<file path="src/rtl/pulseox_fft_pkg.sv">
// Shared constants, FSM state type and helpers for the pulse-oximeter FFT post-processing path.
package pulseox_fft_pkg;

  localparam int unsigned DATA_W         = 22;
  localparam int unsigned BIN_W          = 10;
  localparam int unsigned HR_W           = 10;
  localparam int unsigned FS_HZ          = 100;
  localparam int unsigned FFT_N          = 1024;
  localparam int unsigned BPM_PER_BIN_Q8 = (60 * FS_HZ * 256) / FFT_N;
  localparam int unsigned BIN_LO         = 7;
  localparam int unsigned BIN_HI         = 34;
  localparam int unsigned AVG_DEPTH      = 4;
  localparam int unsigned RECIP_W        = 17;

  typedef enum logic [2:0] {IDLE, ACCUM, DRAIN, CONVERT, DONE} state_e;

  // Q16 reciprocal of the history fill level, used for the rounded running mean.
  function automatic logic [RECIP_W-1:0] recip_q16(input logic [2:0] n);
    case (n)
      3'd1:    recip_q16 = 17'd65536;
      3'd2:    recip_q16 = 17'd32768;
      3'd3:    recip_q16 = 17'd21845;
      3'd4:    recip_q16 = 17'd16384;
      default: recip_q16 = 17'd0;
    endcase
  endfunction

endpackage

</file>
<file path="src/rtl/fft_mag_sq.sv">
// Two-stage squared-magnitude pipeline (re^2 + im^2) carrying bin index and last flag alongside.
module fft_mag_sq #(
  parameter int unsigned DATA_W = 22,
  parameter int unsigned BIN_W  = 10
) (
  input  logic                     clk,
  input  logic                     reset_n,
  input  logic                     valid_i,
  input  logic [BIN_W-1:0]         bin_i,
  input  logic signed [DATA_W-1:0] re_i,
  input  logic signed [DATA_W-1:0] im_i,
  input  logic                     last_i,
  output logic                     valid_o,
  output logic [BIN_W-1:0]         bin_o,
  output logic [2*DATA_W:0]        mag_o,
  output logic                     last_o
);

  localparam int unsigned SQ_W  = 2 * DATA_W;
  localparam int unsigned MAG_W = SQ_W + 1;

  logic signed [SQ_W-1:0] re_ext;
  logic signed [SQ_W-1:0] im_ext;
  logic [SQ_W-1:0]        sq_re_d;
  logic [SQ_W-1:0]        sq_im_d;
  logic [SQ_W-1:0]        sq_re_q;
  logic [SQ_W-1:0]        sq_im_q;
  logic                   s1_valid_q;
  logic                   s1_last_q;
  logic [BIN_W-1:0]       s1_bin_q;
  logic [MAG_W-1:0]       mag_d;
  logic [MAG_W-1:0]       mag_q;
  logic                   valid_q;
  logic                   last_q;
  logic [BIN_W-1:0]       bin_q;

  // Sign-extend before squaring so the full-range square is exact.
  always_comb begin
    re_ext  = SQ_W'(re_i);
    im_ext  = SQ_W'(im_i);
    sq_re_d = SQ_W'(re_ext * re_ext);
    sq_im_d = SQ_W'(im_ext * im_ext);
    mag_d   = MAG_W'(sq_re_q) + MAG_W'(sq_im_q);
  end

  always_ff @(posedge clk or negedge reset_n) begin
    if (!reset_n) begin
      s1_valid_q <= 1'b0;
      s1_last_q  <= 1'b0;
      s1_bin_q   <= '0;
      sq_re_q    <= '0;
      sq_im_q    <= '0;
      valid_q    <= 1'b0;
      last_q     <= 1'b0;
      bin_q      <= '0;
      mag_q      <= '0;
    end else begin
      s1_valid_q <= valid_i;
      s1_last_q  <= valid_i & last_i;
      if (valid_i) begin
        s1_bin_q <= bin_i;
        sq_re_q  <= sq_re_d;
        sq_im_q  <= sq_im_d;
      end
      valid_q <= s1_valid_q;
      last_q  <= s1_last_q;
      if (s1_valid_q) begin
        bin_q <= s1_bin_q;
        mag_q <= mag_d;
      end
    end
  end

  assign valid_o = valid_q;
  assign bin_o   = bin_q;
  assign mag_o   = mag_q;
  assign last_o  = last_q;

endmodule

</file>
<file path="src/rtl/fft_peak_detect.sv">
// Heart-rate peak search over streamed FFT bins; converts the strongest in-band bin to bpm.
// Optional FFT_PEAK_HR_AVG_EN: report the rounded mean of the last 4 valid results.
module fft_peak_detect
  import pulseox_fft_pkg::*;
#(
  parameter int unsigned DATA_W         = pulseox_fft_pkg::DATA_W,
  parameter int unsigned BIN_W          = pulseox_fft_pkg::BIN_W,
  parameter int unsigned BIN_LO         = pulseox_fft_pkg::BIN_LO,
  parameter int unsigned BIN_HI         = pulseox_fft_pkg::BIN_HI,
  parameter int unsigned BPM_PER_BIN_Q8 = pulseox_fft_pkg::BPM_PER_BIN_Q8,
  parameter int unsigned HR_W           = pulseox_fft_pkg::HR_W
) (
  input  logic                     clk,
  input  logic                     reset_n,
  input  logic                     in_valid,
  output logic                     in_ready,
  input  logic [BIN_W-1:0]         in_bin,
  input  logic signed [DATA_W-1:0] in_re,
  input  logic signed [DATA_W-1:0] in_im,
  input  logic                     in_last,
  output logic [HR_W-1:0]          hr,
  output logic                     hr_dv,
  output logic                     peak_found,
  output logic [BIN_W-1:0]         peak_bin,
  output logic                     frame_done
);

  localparam int unsigned MAG_W  = 2 * DATA_W + 1;
  localparam int unsigned HR_MAX = (1 << HR_W) - 1;

  state_e           state_q;
  logic             in_ready_q;
  logic [HR_W-1:0]  hr_q;
  logic             hr_dv_q;
  logic             peak_found_q;
  logic [BIN_W-1:0] peak_bin_q;
  logic             frame_done_q;

  logic             xfer_c;
  logic             mag_valid;
  logic [BIN_W-1:0] mag_bin;
  logic [MAG_W-1:0] mag;
  logic             mag_last;

  logic [MAG_W-1:0] max_mag_q;
  logic [BIN_W-1:0] max_bin_q;
  logic             upd_c;

  logic [31:0]      prod_c;
  logic [31:0]      bpm_c;
  logic             found_c;
  logic [HR_W-1:0]  hr_inst_c;

  assign xfer_c = in_valid & in_ready_q;

  fft_mag_sq #(
    .DATA_W (DATA_W),
    .BIN_W  (BIN_W)
  ) u_mag_sq (
    .clk     (clk),
    .reset_n (reset_n),
    .valid_i (xfer_c),
    .bin_i   (in_bin),
    .re_i    (in_re),
    .im_i    (in_im),
    .last_i  (in_last),
    .valid_o (mag_valid),
    .bin_o   (mag_bin),
    .mag_o   (mag),
    .last_o  (mag_last)
  );

  // Strict compare: on equal magnitude the earlier bin keeps the peak.
  assign upd_c = mag_valid && (mag_bin >= BIN_W'(BIN_LO)) && (mag_bin <= BIN_W'(BIN_HI))
                 && (mag > max_mag_q);

  always_ff @(posedge clk or negedge reset_n) begin
    if (!reset_n) begin
      max_mag_q <= '0;
      max_bin_q <= '0;
    end else if (state_q == DONE) begin
      max_mag_q <= '0;
      max_bin_q <= '0;
    end else if (upd_c) begin
      max_mag_q <= mag;
      max_bin_q <= mag_bin;
    end
  end

  // bpm = round(bin * bpm_per_bin_q8 / 256), saturated to the output width.
  always_comb begin
    prod_c    = 32'(max_bin_q) * 32'(BPM_PER_BIN_Q8);
    bpm_c     = (prod_c + 32'd128) >> 8;
    found_c   = (max_mag_q != '0);
    hr_inst_c = '0;
    if (found_c) begin
      hr_inst_c = (bpm_c > 32'(HR_MAX)) ? HR_W'(HR_MAX) : HR_W'(bpm_c);
    end
  end

`ifdef FFT_PEAK_HR_AVG_EN
  logic [HR_W-1:0]  hist_q [AVG_DEPTH];
  logic [2:0]       hist_cnt_q;
  logic             avg_pend_q;
  logic             pend_found_q;
  logic [BIN_W-1:0] pend_bin_q;
  logic [HR_W+1:0]  hist_sum_c;
  logic [HR_W-1:0]  hr_avg_c;

  // Empty history slots are held at zero, so summing every slot is safe.
  always_comb begin
    hist_sum_c = '0;
    for (int i = 0; i < int'(AVG_DEPTH); i++) begin
      hist_sum_c = hist_sum_c + (HR_W+2)'(hist_q[i]);
    end
    hr_avg_c = HR_W'((32'(hist_sum_c) * 32'(recip_q16(hist_cnt_q)) + 32'd32768) >> 16);
  end
`endif

  always_ff @(posedge clk or negedge reset_n) begin
    if (!reset_n) begin
      state_q      <= IDLE;
      in_ready_q   <= 1'b0;
      hr_q         <= '0;
      hr_dv_q      <= 1'b0;
      peak_found_q <= 1'b0;
      peak_bin_q   <= '0;
      frame_done_q <= 1'b0;
`ifdef FFT_PEAK_HR_AVG_EN
      for (int i = 0; i < int'(AVG_DEPTH); i++) hist_q[i] <= '0;
      hist_cnt_q   <= '0;
      avg_pend_q   <= 1'b0;
      pend_found_q <= 1'b0;
      pend_bin_q   <= '0;
`endif
    end else begin
      hr_dv_q      <= 1'b0;
      frame_done_q <= 1'b0;
      case (state_q)
        IDLE: begin
          state_q    <= ACCUM;
          in_ready_q <= 1'b1;
        end
        ACCUM: begin
          if (xfer_c && in_last) begin
            state_q    <= DRAIN;
            in_ready_q <= 1'b0;
          end
        end
        DRAIN: begin
          // The last bin leaves the pipeline exactly two cycles after its transfer.
          if (mag_valid && mag_last) state_q <= CONVERT;
        end
        CONVERT: begin
`ifdef FFT_PEAK_HR_AVG_EN
          avg_pend_q   <= 1'b1;
          pend_found_q <= found_c;
          pend_bin_q   <= max_bin_q;
          if (found_c) begin
            for (int i = int'(AVG_DEPTH) - 1; i > 0; i--) hist_q[i] <= hist_q[i-1];
            hist_q[0] <= hr_inst_c;
            if (hist_cnt_q < 3'(AVG_DEPTH)) hist_cnt_q <= hist_cnt_q + 3'd1;
          end
`else
          hr_q         <= hr_inst_c;
          peak_bin_q   <= max_bin_q;
          peak_found_q <= found_c;
          hr_dv_q      <= 1'b1;
`endif
          state_q <= DONE;
        end
        DONE: begin
`ifdef FFT_PEAK_HR_AVG_EN
          if (avg_pend_q) begin
            avg_pend_q   <= 1'b0;
            hr_q         <= pend_found_q ? hr_avg_c : '0;
            peak_bin_q   <= pend_bin_q;
            peak_found_q <= pend_found_q;
            hr_dv_q      <= 1'b1;
          end else begin
            frame_done_q <= 1'b1;
            state_q      <= ACCUM;
            in_ready_q   <= 1'b1;
          end
`else
          frame_done_q <= 1'b1;
          state_q      <= ACCUM;
          in_ready_q   <= 1'b1;
`endif
        end
        default: begin
          state_q    <= IDLE;
          in_ready_q <= 1'b0;
        end
      endcase
    end
  end

  assign in_ready   = in_ready_q;
  assign hr         = hr_q;
  assign hr_dv      = hr_dv_q;
  assign peak_found = peak_found_q;
  assign peak_bin   = peak_bin_q;
  assign frame_done = frame_done_q;

endmodule

</file>
<file path="config.mk">
export PLATFORM = asap7
export DESIGN_NAME = fft_peak_detect
export DESIGN_NICKNAME = d
export VERILOG_FILES = /design/src/rtl/pulseox_fft_pkg.sv /design/src/rtl/fft_mag_sq.sv /design/src/rtl/fft_peak_detect.sv
export SDC_FILE = /design/constraint.sdc
export NUM_CORES = 2
export LEC_CHECK = 0
export BUFFER_PORTS_ARGS = -buffer_cell BUFx4_ASAP7_75t_R
export CAP_MARGIN = 20
export CORE_MARGIN = 3
export CORE_UTILIZATION = 30
export CORNER = BC
export DETAILED_ROUTE_END_ITERATION = 12
export PLACE_DENSITY = 0.55
export SYNTH_ARGS = -nofsm -noshare
export SYNTH_HDL_FRONTEND = slang
export SYNTH_HIERARCHICAL = 1
export SYNTH_MINIMUM_KEEP_SIZE = 0
export SYNTH_SLANG_ARGS = --single-unit
</file>
<file path="constraint.sdc">
# times in ps, capacitances in fF
create_clock -name clk -period 1025 [get_ports clk]
set_input_delay 51.25 -clock clk [delete_from_list [all_inputs] [get_ports clk]]
set_output_delay 51.25 -clock clk [all_outputs]
set_load 10 [all_outputs]
</file>
==> Word level (Yosys, flattened, before mapping) <==
Index checks and enable logic that the tools add are counted.
{ "totals": {"register_bits": 239, "inputBits": 58, "out_inout_bits": 24, "word_cells": 61} }
{ "classes": {"add_sub_neg": 2, "n_mul": 3, "n_lt_le_gt_ge": 4, "n_eq_ne": 6, "n_mux": 13, "n_bitwise": 3, "reduce_logical": 12} }
{ "ops": {"columns": ["operator", "count"], "rows": [
  ["2-to-1 mux 45 bit", 2],
  ["multiplier 22 x 22 -> 44 bit", 2],
  ["adder 44 x 44 -> 45 bit", 1],
  ["> comparator 45 bit", 1],
  ["nonzero test 45 bit", 1],
  ["2-to-1 mux 10 bit", 4],
  ["adder 21 x 8 -> 22 bit (second input constant)", 1],
  ["multiplier 10 x 9 -> 19 bit (second input constant)", 1],
  ["> comparator 14 x 10 -> 1 bit (second input constant)", 1],
  ["case mux 3 bit (4 select lines)", 1],
  [">= comparator 10 x 3 -> 1 bit (second input constant)", 1],
  ["<= comparator 10 x 6 -> 1 bit (second input constant)", 1],
  ["== test 3 x 2 -> 1 bit (second input constant)", 2],
  ["2-to-1 mux 3 bit", 2],
  ["logical AND 1 bit", 5],
  ["!= test 2 bit (second input constant)", 2],
  ["AND reduction 2 bit", 2],
  ["OR reduction 2 bit", 2],
  ["== test 3 x 1 -> 1 bit (second input constant)", 1],
  ["== test 3 bit (second input constant)", 1],
  ["zero test 3 bit", 1],
  ["2-to-1 mux 1 bit", 3],
  ["case mux 1 bit (3 select lines)", 1],
  ["AND 1 bit", 2],
  ["other kinds (2)", 2]
]} }

==> Depth between registers and ports, before layout <==
{ "depth": {"word_depth": 6, "mapped_depth": 33, "mapped_depth_nobuf": 30} }

==> Hierarchy <==
The synthesis kept the hierarchy.
{ "by_module_without_submodules": {"columns": ["mod", "instances", "cells_each", "area_each_um2", "seq_area_each_um2"], "rows": [
  ["fft_mag_sq", 1, 4848, 571.142, 58.757],
  ["fft_peak_detect", 1, 724, 100.383, 31.085]
]} }

==> Worst setup path before layout <==
OpenSTA, ideal clock, no wires.
{ "synth_timing": {"path_kind": "input-to-reg", "startpoint": "input port in_re[1]", "endpoint": "register u_mag_sq.sq_re_q[41]", "t_arrival_ps": 835.8, "slack_ps": 174.5, "stages": 33, "path_cell_list": "BUFx2 BUFx2 BUFx2 BUFx2 NAND2x1 FAx1 FAx1 INVx1 FAx1 OR3x1 INVx1 NOR2x1 FAx1 INVx1 FAx1 OR3x1 OAI21x1 FAx1 INVx1 FAx1 MAJx2 MAJx2 MAJx2 AO21x1 OA21x2 OAI21x1 AO21x1 AO21x1 AO32x1 AND4x1 NOR2x1 XNOR2x2 OA21x2"} }
{ "synth_via": {"elab_chain_len": 1} }
{ "synth_rtl": {"columns": ["item", "line_no", "rtl"], "rows": [
  ["from (decl)", "fft_peak_detect.sv:18", "input logic signed [DATA_W-1:0] in_re,"],
  ["multiplier 22 x 22 -> 44 bit", "fft_mag_sq.sv:41", "sq_re_d = SQ_W'(re_ext * re_ext);"],
  ["to (signal assigned)", "fft_mag_sq.sv:62", "sq_re_q <= sq_re_d;"],
  ["to (decl)", "fft_mag_sq.sv:26", "logic [SQ_W-1:0] sq_re_q;"]
]} }
No other way between the ends.
A chain may end at the register's enable or synchronous reset.

==> Final worst setup path <==
{ "layout_timing": {"startpoint": "input port in_re[4]", "endpoint": "register u_mag_sq.sq_re_q[41]"} }
Same word-level chain as after synthesis.

==> flow_metrics.env <==
export IMPL_status="complete, but fails checks"
export IMPL_violations="slew limit"
export IMPL_finalCriticalPeriod_ps=804
export IMPL_placedCellCount=6116
export IMPL_start_util_pct=30.3
export IMPL_finalWeightedCongestion=0.576
export IMPL_synth_compound_area_share_pct=11.1
export IMPL_overflow=0
export IMPL_row_count=174
export IMPL_worstSetupEndpoint="u_mag_sq/sq_re_q[41]"
export IMPL_wire_per_inst_um=2.24
export IMPL_clock_skew_ps=7.65
export IMPL_ant_nets=0
export IMPL_synth_comb_area_leader="adder cells"
export IMPL_hold_viol=0
export IMPL_cts_buffers=15
export IMPL_io_buffers=81
export IMPL_synth_ff_type="DFFASRHQNx1"
export IMPL_diodes=0
export IMPL_avgSynthCellArea_um2=0.121
export IMPL_nNetsFinal=6452
export IMPL_grt_pass1_vias=41300
export IMPL_arrival_ps=846
export IMPL_die_w_um=53.3
export IMPL_syn_cell_area_um2=672
export IMPL_synthTopCellsByArea="FAx1, DFFASRHQNx1, XNOR2x2"
export IMPL_clock_sinks=237
export IMPL_drc_errors=0
export IMPL_fillers=10200
export IMPL_viasPerCell=6.94
export IMPL_reg2reg_depth=16
export IMPL_path_buf_inv=5
export IMPL_maxCapViolations=0
export IMPL_grt_usage_pct=5.82
export IMPL_crit_cells=30
export IMPL_cts_root_buf="BUFx16f"
export IMPL_clk_path_buf_depth=3
export IMPL_clk_pin_slew_ps=16
export IMPL_grt_pass1_wl_mm=22.0
export IMPL_synth_simple_area_share_pct=16.9
export IMPL_detail_route_iter0_violations=1053
export IMPL_r2r_slack_ps=409
export IMPL_grt_max_degree=102
export IMPL_start_kind="input pin"
export IMPL_drt_pass1_iter_count=4
export IMPL_max_slew_margin_pct=-44.3
export IMPL_htreeDepth=1
export IMPL_reg2reg_from="max_bin_q[6]"
export IMPL_synthAdderAreaFrac_pct=27.9
export IMPL_synthToLayoutAreaGrowth_pct=3.47
export IMPL_fmax_mhz=1240
export IMPL_synthXorXnorAreaFrac_pct=19.6
export IMPL_synthDistinctLibCells=55
export IMPL_hp_class="in2async"
export IMPL_rsz0062_at_grt="no"
export IMPL_cp_startpoint="in_re[4]"
export IMPL_core_area_mm2=0.00222
export IMPL_routed_wl_mm=13.8
export IMPL_dieArea_mm2=0.00284
export IMPL_cp_max_fo=39
export IMPL_slew_viol_final=73
export IMPL_yosys_top_cells_count="INVx1, FAx1, AND2x2"
export IMPL_io_pins=82
export IMPL_cts_hold_buf=0
export IMPL_synth_top_area_share_pct=21.2
export IMPL_multi_input_comb_area_um2=507
export IMPL_worstMarginPinSlew_ps=462
export IMPL_max_stage_delay_ps=73
export IMPL_min_period_over_period_pct=78.4
export IMPL_yosysMostFrequentCell="INVx1"
export IMPL_synthArstFlopShare_pct=100
export IMPL_yosys_warnings=33
export IMPL_drive_above_1_share_pct=39.6
export IMPL_cts_resized=0
export IMPL_path_class="in2reg"
export IMPL_clkLatencyLatePin_ps=64
export IMPL_syn_inst=5572
export IMPL_r2r_end="hr[8]"
export IMPL_cts_tree="built"
export IMPL_path_delay_family="adder cells"
export IMPL_synth_top_area_cell="FAx1"
export IMPL_dr_total_vias=42600
export IMPL_required_ps=1068
export IMPL_setup_tns_ps=0
export IMPL_ys_ff_latch=237
export IMPL_seq_area_frac_synth_pct=13.4
export IMPL_critical_path_slowest_cell="FAx1"
export IMPL_cts_setup_buffers=0
export IMPL_end_kind="flop"
export IMPL_setup_violations=0
export IMPL_crit_top_cell="FAx1"
export IMPL_fin_cells=6143
export IMPL_die_h_um=53.3
export IMPL_hpwl_mm=11.0
export IMPL_seq_area_um2=89.8
==> area by class of cell <==
type                       instances  area share [%]
clock inverter                    10           0.164
clock buffer                      16           0.904
tie                              238            1.50
inverter                        1317            8.31
sequential                       237            12.9
timing repair buffer              90            1.35
tap                              436            1.83
multi-input combinational       3799            73.0
==> layer usage <==
metal  global-route usage (%)  up-vias  wire length, um
M7                          0        -                0
M6                          0        0                0
M5                      0.516        0              193
M4                      0.721       98              708
M3                       12.9     1417             7390
M2                       13.7    25700             5470
M1                          -    15400                -
==> sequential cells by signal, indices dropped and copies added (netlist names) <==
| register | flops |
|---|---|
| frame_done | 1 |
| hr | 10 |
| hr_dv | 1 |
| in_ready | 1 |
| max_bin_q | 10 |
| max_mag_q | 45 |
| peak_bin | 10 |
| peak_found | 1 |
| state_q | 3 |
| u_mag_sq/bin_o | 10 |
| u_mag_sq/last_o | 1 |
| u_mag_sq/mag_o | 45 |
| u_mag_sq/s1_bin_q | 10 |
| u_mag_sq/s1_last_q | 1 |
| u_mag_sq/s1_valid_q | 1 |
| u_mag_sq/sq_im_q | 43 |
| u_mag_sq/sq_re_q | 43 |
| u_mag_sq/valid_o | 1 |
==> how the worst min path moves through the flow <==
stage | start | slack (ps) | cells past startpoint | end
floorplan | u_mag_sq/s1_last_q | 31 | 1 | u_mag_sq/last_o
global placement | u_mag_sq/s1_last_q | 32 | 1 | u_mag_sq/last_o
detailed placement | u_mag_sq/s1_last_q | 32 | 1 | u_mag_sq/last_o
CTS | in_bin[9] | 3 | 2 | u_mag_sq/s1_bin_q[9]
global route | in_bin[9] | 6 | 2 | u_mag_sq/s1_bin_q[9]
finish | reset_n | 0.3 | 1 | peak_found
==> cells by family after synthesis <==
| family | Yosys count |
|---|---|
| buffers and inverters | 1533 |
| AND/OR/NAND/NOR | 1278 |
| adder cells (fa/ha/maj) | 1040 |
| XOR/XNOR | 822 |
| AO/OA/AOI/OAI | 659 |
| flip-flops | 237 |
| other | 3 |
==> metrics by stage <==
| stage | cell area (um^2) | worst slack, ps | hold slack, ps | utilization (%) |
|---|---|---|---|---|
| floorplan | 682 | 175 | 30.8 | - |
| global placement | 687 | 161 | 31.8 | 31.0 |
| detailed placement | 687 | 170 | 32.4 | 31.0 |
| CTS | 694 | 233 | 3.47 | 31.3 |
| global route | 695 | 195 | 6.43 | 31.3 |
| finish | 695 | 221 | 0.305 | 31.3 |
==> cell usage in the layout (no fill, tap or decap), drive strengths merged, types with 10 or more instances in the layout <==
master / n
OAI21: 41
AND5: 10
OR4: 12
FA: 696
OA211: 44
DFFASRHQN: 237
TIEHI: 237
AO32: 23
OA21: 203
XOR2: 293
BUF: 106
NAND2: 250
NOR2: 133
MAJ: 344
AO21: 169
AND2: 591
AO22: 67
AND3: 73
AOI21: 29
INV: 1326
AO221: 17
OR3: 66
AND4: 36
OR2: 99
XNOR2: 529
OAI22: 11
OA31: 12
Power is left out: the tool's default activity adds up to more than one toggle a clock period on the data nets, which glitch-free logic cannot reach.
